File: src/rtl/key_debouncer_pkg.sv
// key_debouncer_pkg: shared FSM encodings and board-level timing constants
package key_debouncer_pkg;
    typedef enum logic [1:0] {
        KEY_IDLE         = 2'd0,
        KEY_PRESS_WAIT   = 2'd1,
        KEY_PRESSED      = 2'd2,
        KEY_RELEASE_WAIT = 2'd3
    } key_state_t;

    localparam int unsigned CLK_HZ = 27_000_000;

    function automatic int unsigned ms_to_cycles(input int unsigned ms);
        return CLK_HZ / 1000 * ms;
    endfunction

    localparam int unsigned DEF_DEBOUNCE_CYCLES = ms_to_cycles(10);
    localparam int unsigned DEF_LONG_CYCLES     = ms_to_cycles(1000);
endpackage

File: src/rtl/sync_2ff.sv
// sync_2ff: two-flop synchroniser for an asynchronous pin, with a selectable reset level
module sync_2ff #(
    parameter logic RST_VAL = 1'b0
) (
    input  logic clk,
    input  logic rst,
    input  logic i_d,
    output logic o_q
);
    logic r_meta;

    always_ff @(posedge clk or posedge rst) begin
        if (rst) begin
            r_meta <= RST_VAL;
            o_q    <= RST_VAL;
        end else begin
            r_meta <= i_d;
            o_q    <= r_meta;
        end
    end
endmodule

File: src/rtl/key_debouncer.sv
// key_debouncer: synchronises and debounces a push-button into a clean level plus
// press, release and long-press pulses.
module key_debouncer
    import key_debouncer_pkg::*;
#(
    parameter int unsigned DEBOUNCE_CYCLES = DEF_DEBOUNCE_CYCLES,
    parameter int unsigned LONG_CYCLES     = DEF_LONG_CYCLES,
    parameter bit          KEY_ACTIVE_LOW  = 1'b1
) (
    input  logic clk,
    input  logic rst,
    input  logic key_i,
    output logic key_o,
    output logic press_o,
    output logic release_o,
    output logic long_o
);
    localparam int DB_W   = $clog2(DEBOUNCE_CYCLES + 1);
    localparam int HOLD_W = $clog2(LONG_CYCLES + 1);
    localparam logic [DB_W-1:0]   DB_LAST   = DB_W'(DEBOUNCE_CYCLES - 1);
    localparam logic [HOLD_W-1:0] HOLD_LAST = HOLD_W'(LONG_CYCLES - 1);
    localparam logic [HOLD_W-1:0] HOLD_MAX  = HOLD_W'(LONG_CYCLES);

    key_state_t         r_state;
    logic [DB_W-1:0]    r_db;
    logic [HOLD_W-1:0]  r_hold;
    logic               r_long_done;
    logic               w_s;
    logic               w_p;
    logic               w_holding;
    logic               w_rel_acc;

    sync_2ff #(.RST_VAL(KEY_ACTIVE_LOW)) u_sync (
        .clk (clk),
        .rst (rst),
        .i_d (key_i),
        .o_q (w_s)
    );

    assign w_p       = w_s ^ KEY_ACTIVE_LOW;
    assign w_holding = (r_state == KEY_PRESSED) || (r_state == KEY_RELEASE_WAIT);
    assign w_rel_acc = (r_state == KEY_RELEASE_WAIT) && !w_p && (r_db == DB_LAST);

    always_ff @(posedge clk or posedge rst) begin
        if (rst) begin
            r_state     <= KEY_IDLE;
            r_db        <= '0;
            r_hold      <= '0;
            r_long_done <= 1'b0;
            key_o       <= 1'b0;
            press_o     <= 1'b0;
            release_o   <= 1'b0;
            long_o      <= 1'b0;
        end else begin
            press_o   <= 1'b0;
            release_o <= 1'b0;
            long_o    <= 1'b0;
            // a release accepted on the expiry edge suppresses the long pulse
            if (w_holding && !w_rel_acc) begin
                if (r_hold != HOLD_MAX)
                    r_hold <= r_hold + HOLD_W'(1);
                if (r_hold == HOLD_LAST && !r_long_done) begin
                    long_o      <= 1'b1;
                    r_long_done <= 1'b1;
                end
            end
            case (r_state)
                KEY_IDLE: begin
                    if (w_p) begin
                        r_state <= KEY_PRESS_WAIT;
                        r_db    <= '0;
                    end
                end
                KEY_PRESS_WAIT: begin
                    if (!w_p)
                        r_state <= KEY_IDLE;
                    else if (r_db == DB_LAST) begin
                        r_state <= KEY_PRESSED;
                        key_o   <= 1'b1;
                        press_o <= 1'b1;
                        r_hold  <= '0;
                    end else
                        r_db <= r_db + DB_W'(1);
                end
                KEY_PRESSED: begin
                    if (!w_p) begin
                        r_state <= KEY_RELEASE_WAIT;
                        r_db    <= '0;
                    end
                end
                KEY_RELEASE_WAIT: begin
                    if (w_p)
                        r_state <= KEY_PRESSED;
                    else if (r_db == DB_LAST) begin
                        r_state     <= KEY_IDLE;
                        key_o       <= 1'b0;
                        release_o   <= 1'b1;
                        r_long_done <= 1'b0;
                    end else
                        r_db <= r_db + DB_W'(1);
                end
            endcase
        end
    end
endmodule

File: config.mk
export PLATFORM = asap7
export DESIGN_NAME = key_debouncer
export DESIGN_NICKNAME = d
export VERILOG_FILES = /design/src/rtl/key_debouncer_pkg.sv /design/src/rtl/sync_2ff.sv /design/src/rtl/key_debouncer.sv
export SDC_FILE = /design/constraint.sdc
export NUM_CORES = 1
export LEC_CHECK = 0
export BUFFER_PORTS_ARGS = -buffer_cell BUFx4_ASAP7_75t_R
export CAP_MARGIN = 20
export CORE_MARGIN = 2
export CORE_UTILIZATION = 50
export CORNER = TC
export DETAILED_ROUTE_END_ITERATION = 10
export GPL_ROUTABILITY_DRIVEN = 0
export PLACE_DENSITY = 0.75
export SLEW_MARGIN = 40
export SYNTH_ARGS = -nofsm -noshare
export SYNTH_HDL_FRONTEND = slang
export SYNTH_SLANG_ARGS = --single-unit
export TNS_END_PERCENT = 1
File: constraint.sdc
# times in ps, capacitances in fF
create_clock -name clk -period 390 [get_ports clk]
set_input_delay 78 -clock clk [delete_from_list [all_inputs] [get_ports clk]]
set_output_delay 78 -clock clk [all_outputs]
set_load 2 [all_outputs]
File: asap7_excerpts/config.mk
# Excerpt of asap7/config.mk
# The design's config.mk overrides what is set with ?=.
export DONT_USE_CELLS          = *x1p*_ASAP7* *xp*_ASAP7*
export DONT_USE_CELLS          += SDF* ICG*
export IO_PLACER_H             ?= M4
export IO_PLACER_V             ?= M5
export MIN_ROUTING_LAYER       ?= M2
export MIN_CLK_ROUTING_LAYER   ?= M4
export MAX_ROUTING_LAYER       ?= M7
File: asap7_excerpts/tech.lef
# Excerpt of asap7/lef/asap7_tech_1x_201209.lef
LAYER M1
  TYPE ROUTING ;
  DIRECTION VERTICAL ;
  PITCH 0.036 ;
  WIDTH 0.018 ;
END M1
LAYER M2
  TYPE ROUTING ;
  DIRECTION HORIZONTAL ;
  WIDTH 0.018 ;
  PITCH 0.045 0.036 ;
END M2
LAYER M3
  TYPE ROUTING ;
  DIRECTION VERTICAL ;
  PITCH 0.036 ;
  WIDTH 0.018 ;
END M3
LAYER M4
  TYPE ROUTING ;
  DIRECTION HORIZONTAL ;
  PITCH 0.048 ;
  WIDTH 0.024 ;
END M4
LAYER M5
  TYPE ROUTING ;
  DIRECTION VERTICAL ;
  PITCH 0.048 ;
  WIDTH 0.024 ;
END M5
LAYER M6
  TYPE ROUTING ;
  DIRECTION HORIZONTAL ;
  PITCH 0.064 ;
  WIDTH 0.032 ;
END M6
LAYER M7
  TYPE ROUTING ;
  DIRECTION VERTICAL ;
  PITCH 0.064 ;
  WIDTH 0.032 ;
  TYPE ROUTING ;
  DIRECTION VERTICAL ;
END M7
# Excerpt of asap7/lef/asap7sc7p5t_28_R_1x_220121a.lef
SITE asap7sc7p5t
  CLASS CORE ;
  SIZE 0.054 BY 0.270 ;
END asap7sc7p5t
File: asap7_excerpts/setRC.tcl
# Excerpt of asap7/setRC.tcl
# Resistance in kohm and capacitance in fF, per um of wire. Final timing uses extracted values instead.
set_layer_rc -layer M2 -resistance 4.62311E-02 -capacitance 1.84542E-01
set_layer_rc -layer M3 -resistance 3.63251E-02 -capacitance 1.53955E-01
set_layer_rc -layer M4 -resistance 2.03083E-02 -capacitance 1.89434E-01
set_layer_rc -layer M5 -resistance 1.93005E-02 -capacitance 1.71593E-01
set_layer_rc -layer M6 -resistance 1.18619E-02 -capacitance 1.76146E-01
set_layer_rc -layer M7 -resistance 1.25311E-02 -capacitance 1.47030E-01
set_wire_rc -signal -resistance 3.23151E-02 -capacitance 1.73323E-01
set_wire_rc -clock -resistance 5.13971E-02 -capacitance 1.44549E-01
File: asap7_excerpts/cells.lib
/* Parts of the Liberty data used for synthesis and timing (excerpt, values as in the source). It
   holds, for a selection of cell families, the type with the most instances after synthesis of run
   1. Some cells of the worst setup path after synthesis of run 1 are included. Delay tables are
   given for some arcs of that path. All files have the units and conditions of the first.
   Everything else is left out. */
/* asap7/lib/NLDM/asap7sc7p5t_AO_RVT_TT_nldm_211120.lib.gz */
library (asap7sc7p5t_AO_RVT_TT_nldm_211120) {
  delay_model : table_lookup;
  capacitive_load_unit (1,ff);
  leakage_power_unit : "1pW";
  time_unit : "1ps";
  voltage_unit : "1V";
  input_threshold_pct_fall : 50;
  input_threshold_pct_rise : 50;
  nom_temperature : 25;
  nom_voltage : 0.7;
  output_threshold_pct_fall : 50;
  output_threshold_pct_rise : 50;
  slew_lower_threshold_pct_fall : 10;
  slew_lower_threshold_pct_rise : 10;
  slew_upper_threshold_pct_fall : 90;
  slew_upper_threshold_pct_rise : 90;
  operating_conditions (PVT_0P7V_25C) {
    process : 1;
    temperature : 25;
    voltage : 0.7;
  }
  cell (AO21x1_ASAP7_75t_R) {
    area : 0.08748;
    leakage_power () {
      value : 121.333;
    }
    pin (Y) {
      direction : output;
      function : "(A1 * A2) + (B)";
    }
    pin (A1) {
      direction : input;
      capacitance : 0.556025;
    }
    pin (A2) {
      direction : input;
      capacitance : 0.57002;
    }
    pin (B) {
      direction : input;
      capacitance : 0.570737;
    }
  }
}
/* asap7/lib/NLDM/asap7sc7p5t_INVBUF_RVT_TT_nldm_220122.lib.gz */
library (asap7sc7p5t_INVBUF_RVT_TT_nldm_211120) {
  lu_table_template (delay_template_7x7_x1) {
    variable_1 : input_net_transition;
    variable_2 : total_output_net_capacitance;
  }
  cell (BUFx4f_ASAP7_75t_R) {
    area : 0.11664;
    pin (Y) {
      direction : output;
      function : "A";
      timing () {
        related_pin : "A";
        timing_sense : positive_unate;
        timing_type : combinational;
        cell_fall (delay_template_7x7_x1) {
          index_1 ("5, 10, 20, 40, 80, 160, 320");
          index_2 ("2.88, 5.76, 11.52, 23.04, 46.08, 92.16, 184.32");
          values ( \
            "17.5583, 20.5875, 25.786, 35.4786, 54.4053, 92.0389, 167.31", \
            "19.3682, 22.2991, 27.5197, 37.2111, 56.1482, 93.8248, 169.025", \
            "22.941, 25.9408, 31.1485, 40.7929, 59.7147, 97.3682, 172.606", \
            "29.1482, 32.2832, 37.5894, 47.3104, 66.2207, 103.872, 179.093", \
            "37.6572, 41.0096, 46.4767, 56.3074, 75.2479, 112.885, 188.077", \
            "49.3272, 53.0293, 58.8719, 68.9032, 87.8997, 125.603, 200.791", \
            "65.1714, 69.4228, 75.8664, 86.4103, 105.288, 142.726, 217.684" \
          );
        }
      }
    }
    pin (A) {
      direction : input;
      capacitance : 1.00419;
    }
  }
  cell (INVx1_ASAP7_75t_R) {
    area : 0.04374;
    leakage_power () {
      value : 51.1588;
    }
    pin (Y) {
      direction : output;
      function : "!A";
    }
    pin (A) {
      direction : input;
      capacitance : 0.619928;
    }
  }
}
/* asap7/lib/NLDM/asap7sc7p5t_SEQ_RVT_TT_nldm_220123.lib */
library (asap7sc7p5t_SEQ_RVT_TT_nldm_220123) {
  lu_table_template (delay_template_7x7) {
    variable_1 : input_net_transition;
    variable_2 : total_output_net_capacitance;
  }
  cell (DFFASRHQNx1_ASAP7_75t_R) {
    area : 0.37908;
    leakage_power () {
      value : 288.555;
    }
    pin (QN) {
      direction : output;
      function : "IQN";
      timing () {
        related_pin : "CLK";
        timing_sense : non_unate;
        timing_type : rising_edge;
        cell_fall (delay_template_7x7) {
          index_1 ("5, 10, 20, 40, 80, 160, 320");
          index_2 ("0.72, 1.44, 2.88, 5.76, 11.52, 23.04, 46.08");
          values ( \
            "52.3163, 58.133, 67.2161, 80.6453, 102.26, 141.037, 216.121", \
            "54.0278, 59.8579, 68.9454, 82.3745, 103.994, 142.767, 217.848", \
            "57.3852, 63.2169, 72.3062, 85.7377, 107.359, 146.133, 221.215", \
            "63.0432, 68.8819, 77.9739, 91.4094, 113.046, 151.79, 226.828", \
            "71.2421, 77.1001, 86.1947, 99.6339, 121.274, 160.028, 235.072", \
            "82.509, 88.3227, 97.4044, 110.844, 132.466, 171.227, 246.26", \
            "97.6352, 103.419, 112.47, 125.896, 147.549, 186.348, 261.403" \
          );
        }
      }
    }
    pin (CLK) {
      direction : input;
      capacitance : 0.462899;
    }
    pin (D) {
      direction : input;
      capacitance : 0.561679;
    }
    pin (RESETN) {
      direction : input;
      capacitance : 0.73979;
    }
    pin (SETN) {
      direction : input;
      capacitance : 1.07945;
    }
    ff (IQN,IQNN) {
      clear : "!SETN";
      clocked_on : "CLK";
      next_state : "!D";
      preset : "!RESETN";
    }
  }
}
/* asap7/lib/NLDM/asap7sc7p5t_SIMPLE_RVT_TT_nldm_211120.lib.gz */
library (asap7sc7p5t_SIMPLE_RVT_TT_nldm_211120) {
  lu_table_template (delay_template_7x7_x1) {
    variable_1 : input_net_transition;
    variable_2 : total_output_net_capacitance;
  }
  cell (AND3x1_ASAP7_75t_R) {
    area : 0.08748;
    leakage_power () {
      value : 100.76;
    }
    pin (Y) {
      direction : output;
      function : "(A * B * C)";
    }
    pin (A) {
      direction : input;
      capacitance : 0.589755;
    }
    pin (B) {
      direction : input;
      capacitance : 0.553015;
    }
    pin (C) {
      direction : input;
      capacitance : 0.55229;
    }
  }
  cell (OR5x1_ASAP7_75t_R) {
    area : 0.11664;
    pin (Y) {
      direction : output;
      function : "(A) + (B) + (C) + (D) + (E)";
      timing () {
        related_pin : "E";
        timing_sense : positive_unate;
        timing_type : combinational;
        cell_fall (delay_template_7x7_x1) {
          index_1 ("5, 10, 20, 40, 80, 160, 320");
          index_2 ("0.72, 1.44, 2.88, 5.76, 11.52, 23.04, 46.08");
          values ( \
            "45.4282, 49.9858, 57.2298, 69.0952, 89.6148, 127.793, 202.651", \
            "46.5301, 51.051, 58.3369, 70.1981, 90.7104, 128.885, 203.747", \
            "48.4148, 52.9409, 60.2208, 72.0801, 92.6114, 130.787, 205.631", \
            "51.6454, 56.1852, 63.4548, 75.3126, 95.836, 134.026, 208.878", \
            "56.4926, 61.1164, 68.4875, 80.4544, 101.062, 139.182, 214.048", \
            "62.7173, 67.5539, 75.1443, 87.3886, 108.389, 146.953, 221.826", \
            "71.0968, 76.2651, 84.3625, 97.1768, 118.579, 157.382, 232.573" \
          );
        }
      }
    }
    pin (A) {
      direction : input;
      capacitance : 0.516661;
    }
    pin (B) {
      direction : input;
      capacitance : 0.469667;
    }
    pin (C) {
      direction : input;
      capacitance : 0.468006;
    }
    pin (D) {
      direction : input;
      capacitance : 0.468636;
    }
    pin (E) {
      direction : input;
      capacitance : 0.505944;
    }
  }
}
-- Use of the excerpt's cells after synthesis of run 1
- cells by type (cell ; number ; area of all instances (um^2)):
    DFFASRHQNx1 ; 53 ; 20.091
    INVx1 ; 46 ; 2.012
    AND3x1 ; 30 ; 2.624
    AO21x1 ; 25 ; 2.187
    OR5x1 ; 10 ; 1.166
    BUFx4f ; 1 ; 0.117
    types not in the excerpt (29) ; 144 ; 15.265
    all cells ; 309 ; 43.463

-- Slew, load and delay along the worst setup path after synthesis of run 1
No wires, ideal clock.
- path kind: flip-flop to flip-flop
- launch clock arrival: 0.0 ps
- arcs (cell ; timing arc ; edges ; slew at the input (ps) ; load capacitance (fF) ; arc delay (ps)):
    DFFASRHQNx1 ; CLK to QN ; rise to fall ; 0.0 ; 3.82 ; 69.9
    OR4x1 ; A to Y ; fall to fall ; 44.1 ; 2.69 ; 51.3
    OR5x1 ; E to Y ; fall to fall ; 27.8 ; 2.27 ; 58.4
    OA31x2 ; A1 to Y ; fall to fall ; 27.6 ; 3.43 ; 33.6
    BUFx4f ; A to Y ; fall to fall ; 20.2 ; 7.59 ; 27.7
    AO21x1 ; A1 to Y ; fall to fall ; 17.4 ; 1.13 ; 25.3
    AOI21x1 ; B to Y ; fall to rise ; 12.8 ; 0.56 ; 12.0
- data arrival time: 278.0 ps
- data required time: 363.7 ps
- path slack: 85.6 ps

==> results of run 1 <==
-- path summary, 6_finish.rpt --
kind	endpoint	slack [ps]	start	cells after the start
max reg2reg	r_hold[14]$_DFF_PP0_	32	r_db[0]$_DFFE_PP0P_	5
min	u_sync.r_meta$_DFF_PP1_	18	key_i	1
max in group asynchronous	r_db[0]$_DFFE_PP0P_	236	rst	3
min in group asynchronous	r_hold[3]$_DFF_PP0_	52	rst	2
max	r_hold[14]$_DFF_PP0_	32	r_db[0]$_DFFE_PP0P_	5
min reg2reg	u_sync.o_q$_DFF_PP1_	45	u_sync.r_meta$_DFF_PP1_	1
-- through the flow --
| step | power, mW | util [%] | cell area, sq um | hold slack, ps |
|---|---|---|---|---|
| floorplan | 0.111 | - | 45.7 | 46.6 |
| global placement | 0.112 | 57.9 | 47.7 | 46.7 |
| detailed placement | 0.113 | 57.9 | 47.7 | 48.1 |
| CTS | 0.200 | 59.0 | 48.6 | 17.5 |
| global route | 0.207 | 59.0 | 48.6 | 13.8 |
| finish | 0.199 | 59.0 | 48.6 | 18.2 |
-- placed cells by master (no fill, tap or decap), drive strengths merged, types with 6 or more instances in the layout --
| master | instances |
|---|---|
| AND2 | 7 |
| AND3 | 30 |
| AND4 | 14 |
| AO21 | 26 |
| AOI21 | 7 |
| BUF | 16 |
| DFFASRHQN | 53 |
| INV | 47 |
| NAND2 | 24 |
| NOR2 | 10 |
| OAI21 | 6 |
| OR2 | 6 |
| OR3 | 16 |
| OR4 | 15 |
| OR5 | 10 |
| TIEHI | 53 |
-- cells by family after synthesis --
logic type | after synthesis
and+or+nand+nor | 143
buffers and inverters | 55
DFF | 53
AOI/OAI and AO/OA | 52
xor gates and xnor gates | 5
other | 1
-- critical path: cells and delay by family (launching register included) --
| family | cells | cell delay (ps) |
|---|---|---|
| AOI/OAI and AO/OA | 1 | 67 |
| DFF | 1 | 85 |
| and+or+nand+nor | 4 | 178 |
-- synth_stat cells, types with 2 or more instances --
master and instances:
OR4x1 15, OAI21x1 6, DFFASRHQNx1 53, AND2x2 7, OA31x2 2, BUFx2 3
INVx1 46, AND3x1 30, NOR3x1 3, AO221x1 2, OA211x2 3, XNOR2x2 3
AOI21x1 7, NAND3x1 2, NAND2x1 23, BUFx3 2, OR2x2 6, AO21x1 25
OA21x2 3, AND5x1 5, OR3x1 16, XOR2x2 2, BUFx6f 2, AND4x1 14
OR5x1 10, NOR2x1 10
-- area by class of cell --
type                    instances  area (sq um)  area share [%]
flip-flops and latches         53          20.1            41.4
repair buffers                  8         0.787            1.62
clock buffers                   8         0.919            1.89
inverters                      47          2.08            4.29
tie cells                      53          2.32            4.77
well taps                      66          1.92            3.96
multi-input cells             200          20.5            42.1
-- per-layer routing --
layer	vias to the layer above	track usage, %
M5	0	1.23
M2	1726	11.7
M4	14	1.04
M1	1155	-
M6	0	0
M3	144	12.0
M7	-	0
-- report_power, final --
part           total, mW  switching, mW  internal, mW
Clock             0.0904         0.0494        0.0410
Combinational     0.0151         0.0110       0.00409
Sequential        0.0939        0.00266        0.0913
==> qor.yml, run 1 <==
status: "finished clean"
drv_slew: 0
cts_tree: "built"
synth_compound_area_share_pct: 13.0
tightest_slew_ps: 171
wl_m4_um: 51
postCtsHoldBufs: 0
yosys.area_share.adder_pct: 0
highest_layer: "M5"
yosysSeqAreaShare_pct: 46.2
largest_reg_flops: 25
min_path_type: "in -> reg"
path_clk_slew_ps: 46
num-nets-final: 371
diodes: 0
wl_per_cell_um: 1.76
finalHoldViolations: 0
ys_warn_count: 1
syn_inst: 309
worst_slack_ps: 32.3
cts-root-buf: "BUFx2"
core_sq_um: 82.3
drtAntennaViolNets: 0
clock_skew_ps: 6.72
post-route-drc-count: 0
post_synth_and_or_nand_nor_area_fraction_pct: 32.2
drive_gt1_share_pct: 12.7
grt_pass1_wl_um: 1320
synth_area_leaders: "DFFASRHQNx1 (46%), AND3x1 (6.0%), AO21x1 (5.0%), INVx1 (4.6%), NAND2x1 (4.6%)"
pre_cts_slack_ps: 43.4
drtIter0Drc: 106
synthFlopType: "DFFASRHQNx1"
synth_cell_type_count: 35
fmax_ghz: 2.80
overflow: 0
relSlewSlack_pct: 46.6
ir_drop_uv: 1370
wl_m2_um: 282
setup.worst_path.end_class: "register"
critical-path-max-stage-delay_ps: 85
first_global_vias: 2875
power.density_nw_per_um2: 4110
ios: 7
cts_resized: 0
start_kind: "register"
dp_hpwl_um: 560
clock_sinks: 53
p_leak_nw: 32.5
m3_length_um: 422
setup_viol: 0
synthArstFlopShare_pct: 100
top_register: "r_hold"
largestRegisters: "r_hold: 25 flops, r_db: 19 flops, r_state: 2 flops"
start_util_pct: 52.8
synth_area_sq_um: 43.5
stdcell_count: 435
path_max_fanout: 31
drv_cap: 0
cts_setup_buffers: 0
dp_cells: 427
fp.dieH_um: 13.3
h-tree-depth: 2
yosys.area.top_type_share_pct: 46.2
synth_comb_area_leader: "simple AND/OR/NAND/NOR gates"
rsz0062_at_grt: "no"
synth_xor_area_share_pct: 1.85
syn2layout_area_growth_pct: 11.8
fin_tns_setup_ps: 0
vias_per_cell: 6.99
synth_seq_cells: 53
cp_slowest_cell: "DFFASRHQNx1"
grt_usage_pct: 5.41
die_w_um: 13.3
clk_latency_ps: 59
path_class: "reg -> reg"
min_period_over_period_pct: 91.7
row_count: 33
avgSynthCellArea_sq_um: 0.141
cp.arrival_ps: 400
crit_required_ps: 432
grt_max_degree: 37
dieArea_sq_um: 178
final.min_clock_period_ps: 358
synth_top_area_cell: "DFFASRHQNx1"
port_buffers: 6
fillers: 424
worstPathCellList: "OR4x1 -> OR5x1 -> OA31x2 -> NAND2x1 -> AND3x1"
drt_wl_total_um: 767
dr.pass1.iters: 3
cts_buffer_depth: 2
cts_buffers: 5
vias: 3039
Power figures use the tool's default switching activity.
==> run 2, diff against run 1 <==
--- a/config.mk
+++ b/config.mk
@@ -12,7 +12,8 @@
 export CORNER = TC
 export DETAILED_ROUTE_END_ITERATION = 10
 export GPL_ROUTABILITY_DRIVEN = 0
-export PLACE_DENSITY = 0.75
+export PLACE_DENSITY_LB_ADDON = 0.15
+export SKIP_CTS_REPAIR_TIMING = 1
 export SLEW_MARGIN = 40
 export SYNTH_ARGS = -nofsm -noshare
 export SYNTH_HDL_FRONTEND = slang
==> run 2 against run 1 <==
Against the previous run:
- sequential share of layout area unchanged
- hold slack got worse by 0.36 ps
- register-to-register slack about the same
- non-clock buffer count unchanged
- flip-flop and latch count unchanged
- global-route usage decreased by 0.16 points
==> qor.yml, run 2 (synthesis results as in run 1) <==
drv_slew: 0
clock_skew_ps: 7.53
wl_per_cell_um: 1.71
swShare_pct: 31.6
core_sq_um: 82.3
fmax_ghz: 2.80
tightest_slew_ps: 161
cts_tree: "built"
final.min_clock_period_ps: 358
dp_hpwl_um: 553
status: "finished clean"
fp.dieH_um: 13.3
worstPathCellList: "OR4x1 -> OR5x1 -> OA31x2 -> NAND2x1 -> AND3x1"
power.switching_mw: 0.0629
min_period_over_period_pct: 91.7
cts_buffers: 5
start_util_pct: 52.8
path_clk_slew_ps: 47
drive_gt1_share_pct: 12.7
vias: 3014
largestRegisters: "r_hold: 25 flops, r_db: 19 flops, r_state: 2 flops"
power.density_nw_per_um2: 4100
rsz0062_at_grt: "no"
ir_drop_uv: 1510
p_leak_nw: 32.5
path_max_fanout: 31
cp_slowest_cell: "DFFASRHQNx1"
vias_per_cell: 6.93
start_kind: "register"
die_w_um: 13.3
num-nets-final: 371
h-tree-depth: 2
setup_viol: 0
rrSetupSlack_ps: 32
crit_required_ps: 430
relSlewSlack_pct: 49.6
p_int_mw: 0.136
layout_common_cells: "DFFASRHQNx1 (53), TIEHIx1 (53), INVx1 (45)"
clk_latency_ps: 59
drtAntennaViolNets: 0
p_comb_share_pct: 7.6
reg2reg_from: "r_db[0]$_DFFE_PP0P_"
grt_usage_pct: 5.26
grt_max_degree: 35
post-route-drc-count: 0
largest_reg_flops: 25
first_global_vias: 2776
row_count: 33
min_from: "key_i"
path_class: "reg -> reg"
fin_tns_setup_ps: 0
clock_sinks: 53
dieArea_sq_um: 178
fin_hold_ws_ps: 17.9
setup.worst_path.end_class: "register"
pre_cts_slack_ps: 43.5
critical-path-max-stage-delay_ps: 86
drtIter0Drc: 124
min_path_type: "in -> reg"
cp-startpoint: "r_db[0]$_DFFE_PP0P_"
drv_cap: 0
overflow: 0
cts_buffer_depth: 2
finalHoldViolations: 0
top_register: "r_hold"
clkPwrFrac_pct: 45.3
grt_pass1_wl_um: 1270
cp.arrival_ps: 398
ios: 7
diodes: 0
drt_wl_total_um: 744
port_buffers: 6
cts-root-buf: "BUFx2"
dr.pass1.iters: 3
syn2layout_area_growth_pct: 11.8
p_seq_share_pct: 47.1
worst_slack_ps: 32.3
-- run 2: cell counts in the layout (fill, tap and decap cells not counted) --
No cell type changed its count.
-- run 2: path summary, 6_finish.rpt --
path | end | cells after the start
worst max-delay path | r_hold[14]$_DFF_PP0_ | 5
worst min-delay path | u_sync.r_meta$_DFF_PP1_ | 1
worst max register to register | r_hold[14]$_DFF_PP0_ | 5
worst min register to register | u_sync.o_q$_DFF_PP1_ | 1
max in group asynchronous | r_db[13]$_DFFE_PP0P_ | 3
min in group asynchronous | r_db[3]$_DFFE_PP0P_ | 2
-- run 2: layout make-up --
class	instances	area (sq um)
Fill cell	465	33.7
Multi-Input combinational cell	200	20.5
Clock buffer	8	0.919
Tie cell	53	2.32
Timing Repair Buffer	8	0.787
Inverter	47	2.08
Tap cell	66	1.92
Sequential cell	53	20.1
-- run 2: power by group through the flow --
| stage | Combinational (mW) | Clock (mW) | Sequential, mW |
|---|---|---|---|
| 2_1_floorplan | 0.0134 | 0 | 0.0972 |
| 4_1_cts | 0.0150 | 0.0917 | 0.0939 |
| 6_report | 0.0151 | 0.0903 | 0.0939 |
| 3_5_place_dp | 0.0150 | 0 | 0.0976 |
| 5_1_grt | 0.0163 | 0.0963 | 0.0940 |
| 3_3_place_gp | 0.0149 | 0 | 0.0975 |
-- run 2: routing by layer --
layer  vias to the layer above  global-route usage (%)  wire length, um
M1                        1155                       -                -
M6                           0                       0                0
M3                         146                    12.1              420
M2                        1703                    10.9              264
M5                           0                   0.953               10
M4                          10                    1.17               49
M7                           -                       0                0
-- run 2: per-stage QoR --
step	area [sq um]	power [mW]	cells	util, %
floorplan	45.7	0.111	361	-
global placement	47.7	0.112	427	57.9
detailed placement	47.7	0.113	427	57.9
CTS	48.6	0.201	435	59.0
global route	48.6	0.207	435	59.0
finish	48.6	0.199	435	59.0
-- run 2: critical path, delay by kind of cell, from the launching register on --
family	cells	cell delay [ps]
and+or+nand+nor	4	177
DFF	1	86
AOI/OAI and AO/OA	1	71
==> run 3, diff against run 2 <==
--- a/config.mk
+++ b/config.mk
@@ -7,7 +7,6 @@
 export LEC_CHECK = 0
 export BUFFER_PORTS_ARGS = -buffer_cell BUFx4_ASAP7_75t_R
 export CAP_MARGIN = 20
-export CORE_MARGIN = 2
 export CORE_UTILIZATION = 50
 export CORNER = TC
 export DETAILED_ROUTE_END_ITERATION = 10
==> run 3 against run 2 <==
Against the previous run:
- via count grew 0.76%
- worst setup slack gained 0.20 ps
- non-clock buffer count is the same
- combinational power is essentially flat
- cell area shrank 0.57%
- critical path type unchanged
- critical path depth is the same
- fmax is essentially flat
==> qor.yml, run 3 (synthesis results as in run 1) <==
status: "finished clean"
largest_reg_flops: 25
setup.worst_path.end_class: "register"
min_from: "key_i"
fmax_ghz: 2.80
overflow: 0
syn2layout_area_growth_pct: 11.1
setup_viol: 0
fp.dieH_um: 11.3
ios: 7
cts_buffer_depth: 2
cts-root-buf: "BUFx2"
drtAntennaViolNets: 0
diodes: 0
drv_slew: 0
cp-startpoint: "r_db[0]$_DFFE_PP0P_"
post-route-drc-count: 0
drt_wl_total_um: 761
drive_gt1_share_pct: 12.7
grt_usage_pct: 7.62
dp_hpwl_um: 561
start_kind: "register"
p_leak_nw: 31.9
first_global_vias: 2777
h-tree-depth: 2
dieArea_sq_um: 128
wl_per_cell_um: 1.74
vias_per_cell: 6.95
cts_tree: "built"
vias: 3037
core_sq_um: 85.3
min_period_over_period_pct: 91.7
finalHoldViolations: 0
tightest_slew_ps: 163
largestRegisters: "r_hold: 25 flops, r_db: 19 flops, r_state: 2 flops"
top_register: "r_hold"
clk_latency_ps: 59
row_count: 34
grt_max_degree: 36
path_max_fanout: 31
layout_common_cells: "DFFASRHQNx1 (53), TIEHIx1 (53), INVx1 (45)"
reg2reg_from: "r_db[0]$_DFFE_PP0P_"
min_path_type: "in -> reg"
cts_buffers: 5
port_buffers: 6
clock_sinks: 53
grt_pass1_wl_um: 1260
start_util_pct: 51.0
power.density_nw_per_um2: 3690
path_class: "reg -> reg"
fin_tns_setup_ps: 0
relSlewSlack_pct: 49.2
cp_slowest_cell: "DFFASRHQNx1"
dr.pass1.iters: 4
final.min_clock_period_ps: 357
path_clk_slew_ps: 43
critical-path-max-stage-delay_ps: 84
clock_skew_ps: 7.44
num-nets-final: 371
die_w_um: 11.3
drtIter0Drc: 109
total_power_mw: 0.178
crit_required_ps: 432
cp.arrival_ps: 400
ir_drop_uv: 1470
rsz0062_at_grt: "no"
worstPathCellList: "OR4x1 -> OR5x1 -> OA31x2 -> NAND2x1 -> AND3x1"
drv_cap: 0
==> run 3: cell types whose count changed in the layout (fill, tap and decap cells not counted) <==
cell    delta
BUFx2      +3
BUFx10     -1
BUFx8      -2
==> run 3: layout make-up <==
class / instances / area [sq um]
Inverter: 47 / 2.08
Tie cell: 53 / 2.32
Clock buffer: 8 / 0.583
Multi-Input combinational cell: 200 / 20.5
Sequential cell: 53 / 20.1
Tap cell: 68 / 1.98
Timing Repair Buffer: 8 / 0.787
Fill cell: 451 / 37.0
==> run 3: final timing paths <==
path | endpoint | slack, ps | cells after the start
worst max-delay path | r_hold[6]$_DFF_PP0_ | 33 | 5
worst min-delay path | u_sync.r_meta$_DFF_PP1_ | 21 | 1
worst max register to register | r_hold[6]$_DFF_PP0_ | 33 | 5
worst min register to register | u_sync.o_q$_DFF_PP1_ | 45 | 1
min in group asynchronous | long_o$_DFF_PP0_ | 58 | 2
max in group asynchronous | r_state[0]$_DFFE_PP0P_ | 228 | 3
==> run 3: through the flow <==
step	util [%]	instance area [sq um]	hold slack (ps)	cells	worst slack, ps
after floorplan	-	45.7	46.6	361	85.6
after global routing	56.7	48.3	16.2	437	22.3
after CTS	56.7	48.3	19.1	437	38.5
after global placement	56.0	47.7	46.9	429	48.2
final	56.7	48.3	20.9	437	32.5
after detailed placement	56.0	47.7	47.7	429	43.9
==> run 3: report_power, final <==
| part | internal (mW) | total, mW | leakage [nW] | switching, mW |
|---|---|---|---|---|
| registers | 0.0913 | 0.0939 | 7.59 | 0.00265 |
| clock network | 0.0206 | 0.0689 | 0.546 | 0.0483 |
| logic | 0.00409 | 0.0152 | 23.8 | 0.0111 |
| total | 0.116 | 0.178 | 31.9 | 0.0621 |
==> run 3: metal layers <==
metal | track usage, % | routed length [um] | vias up
M4 | 1.48 | 44 | 10
M3 | 17.6 | 428 | 120
M1 | - | - | 1156
M5 | 1.50 | 11 | 0
M6 | 0 | 0 | 0
M7 | 0 | 0 | -
M2 | 16.1 | 277 | 1751
==> run 3: worst max-delay path: cells and delay by family (launching register included) <==
kind	cells	cell delay, ps
simple gates	4	178
compound gates	1	67
flops	1	84
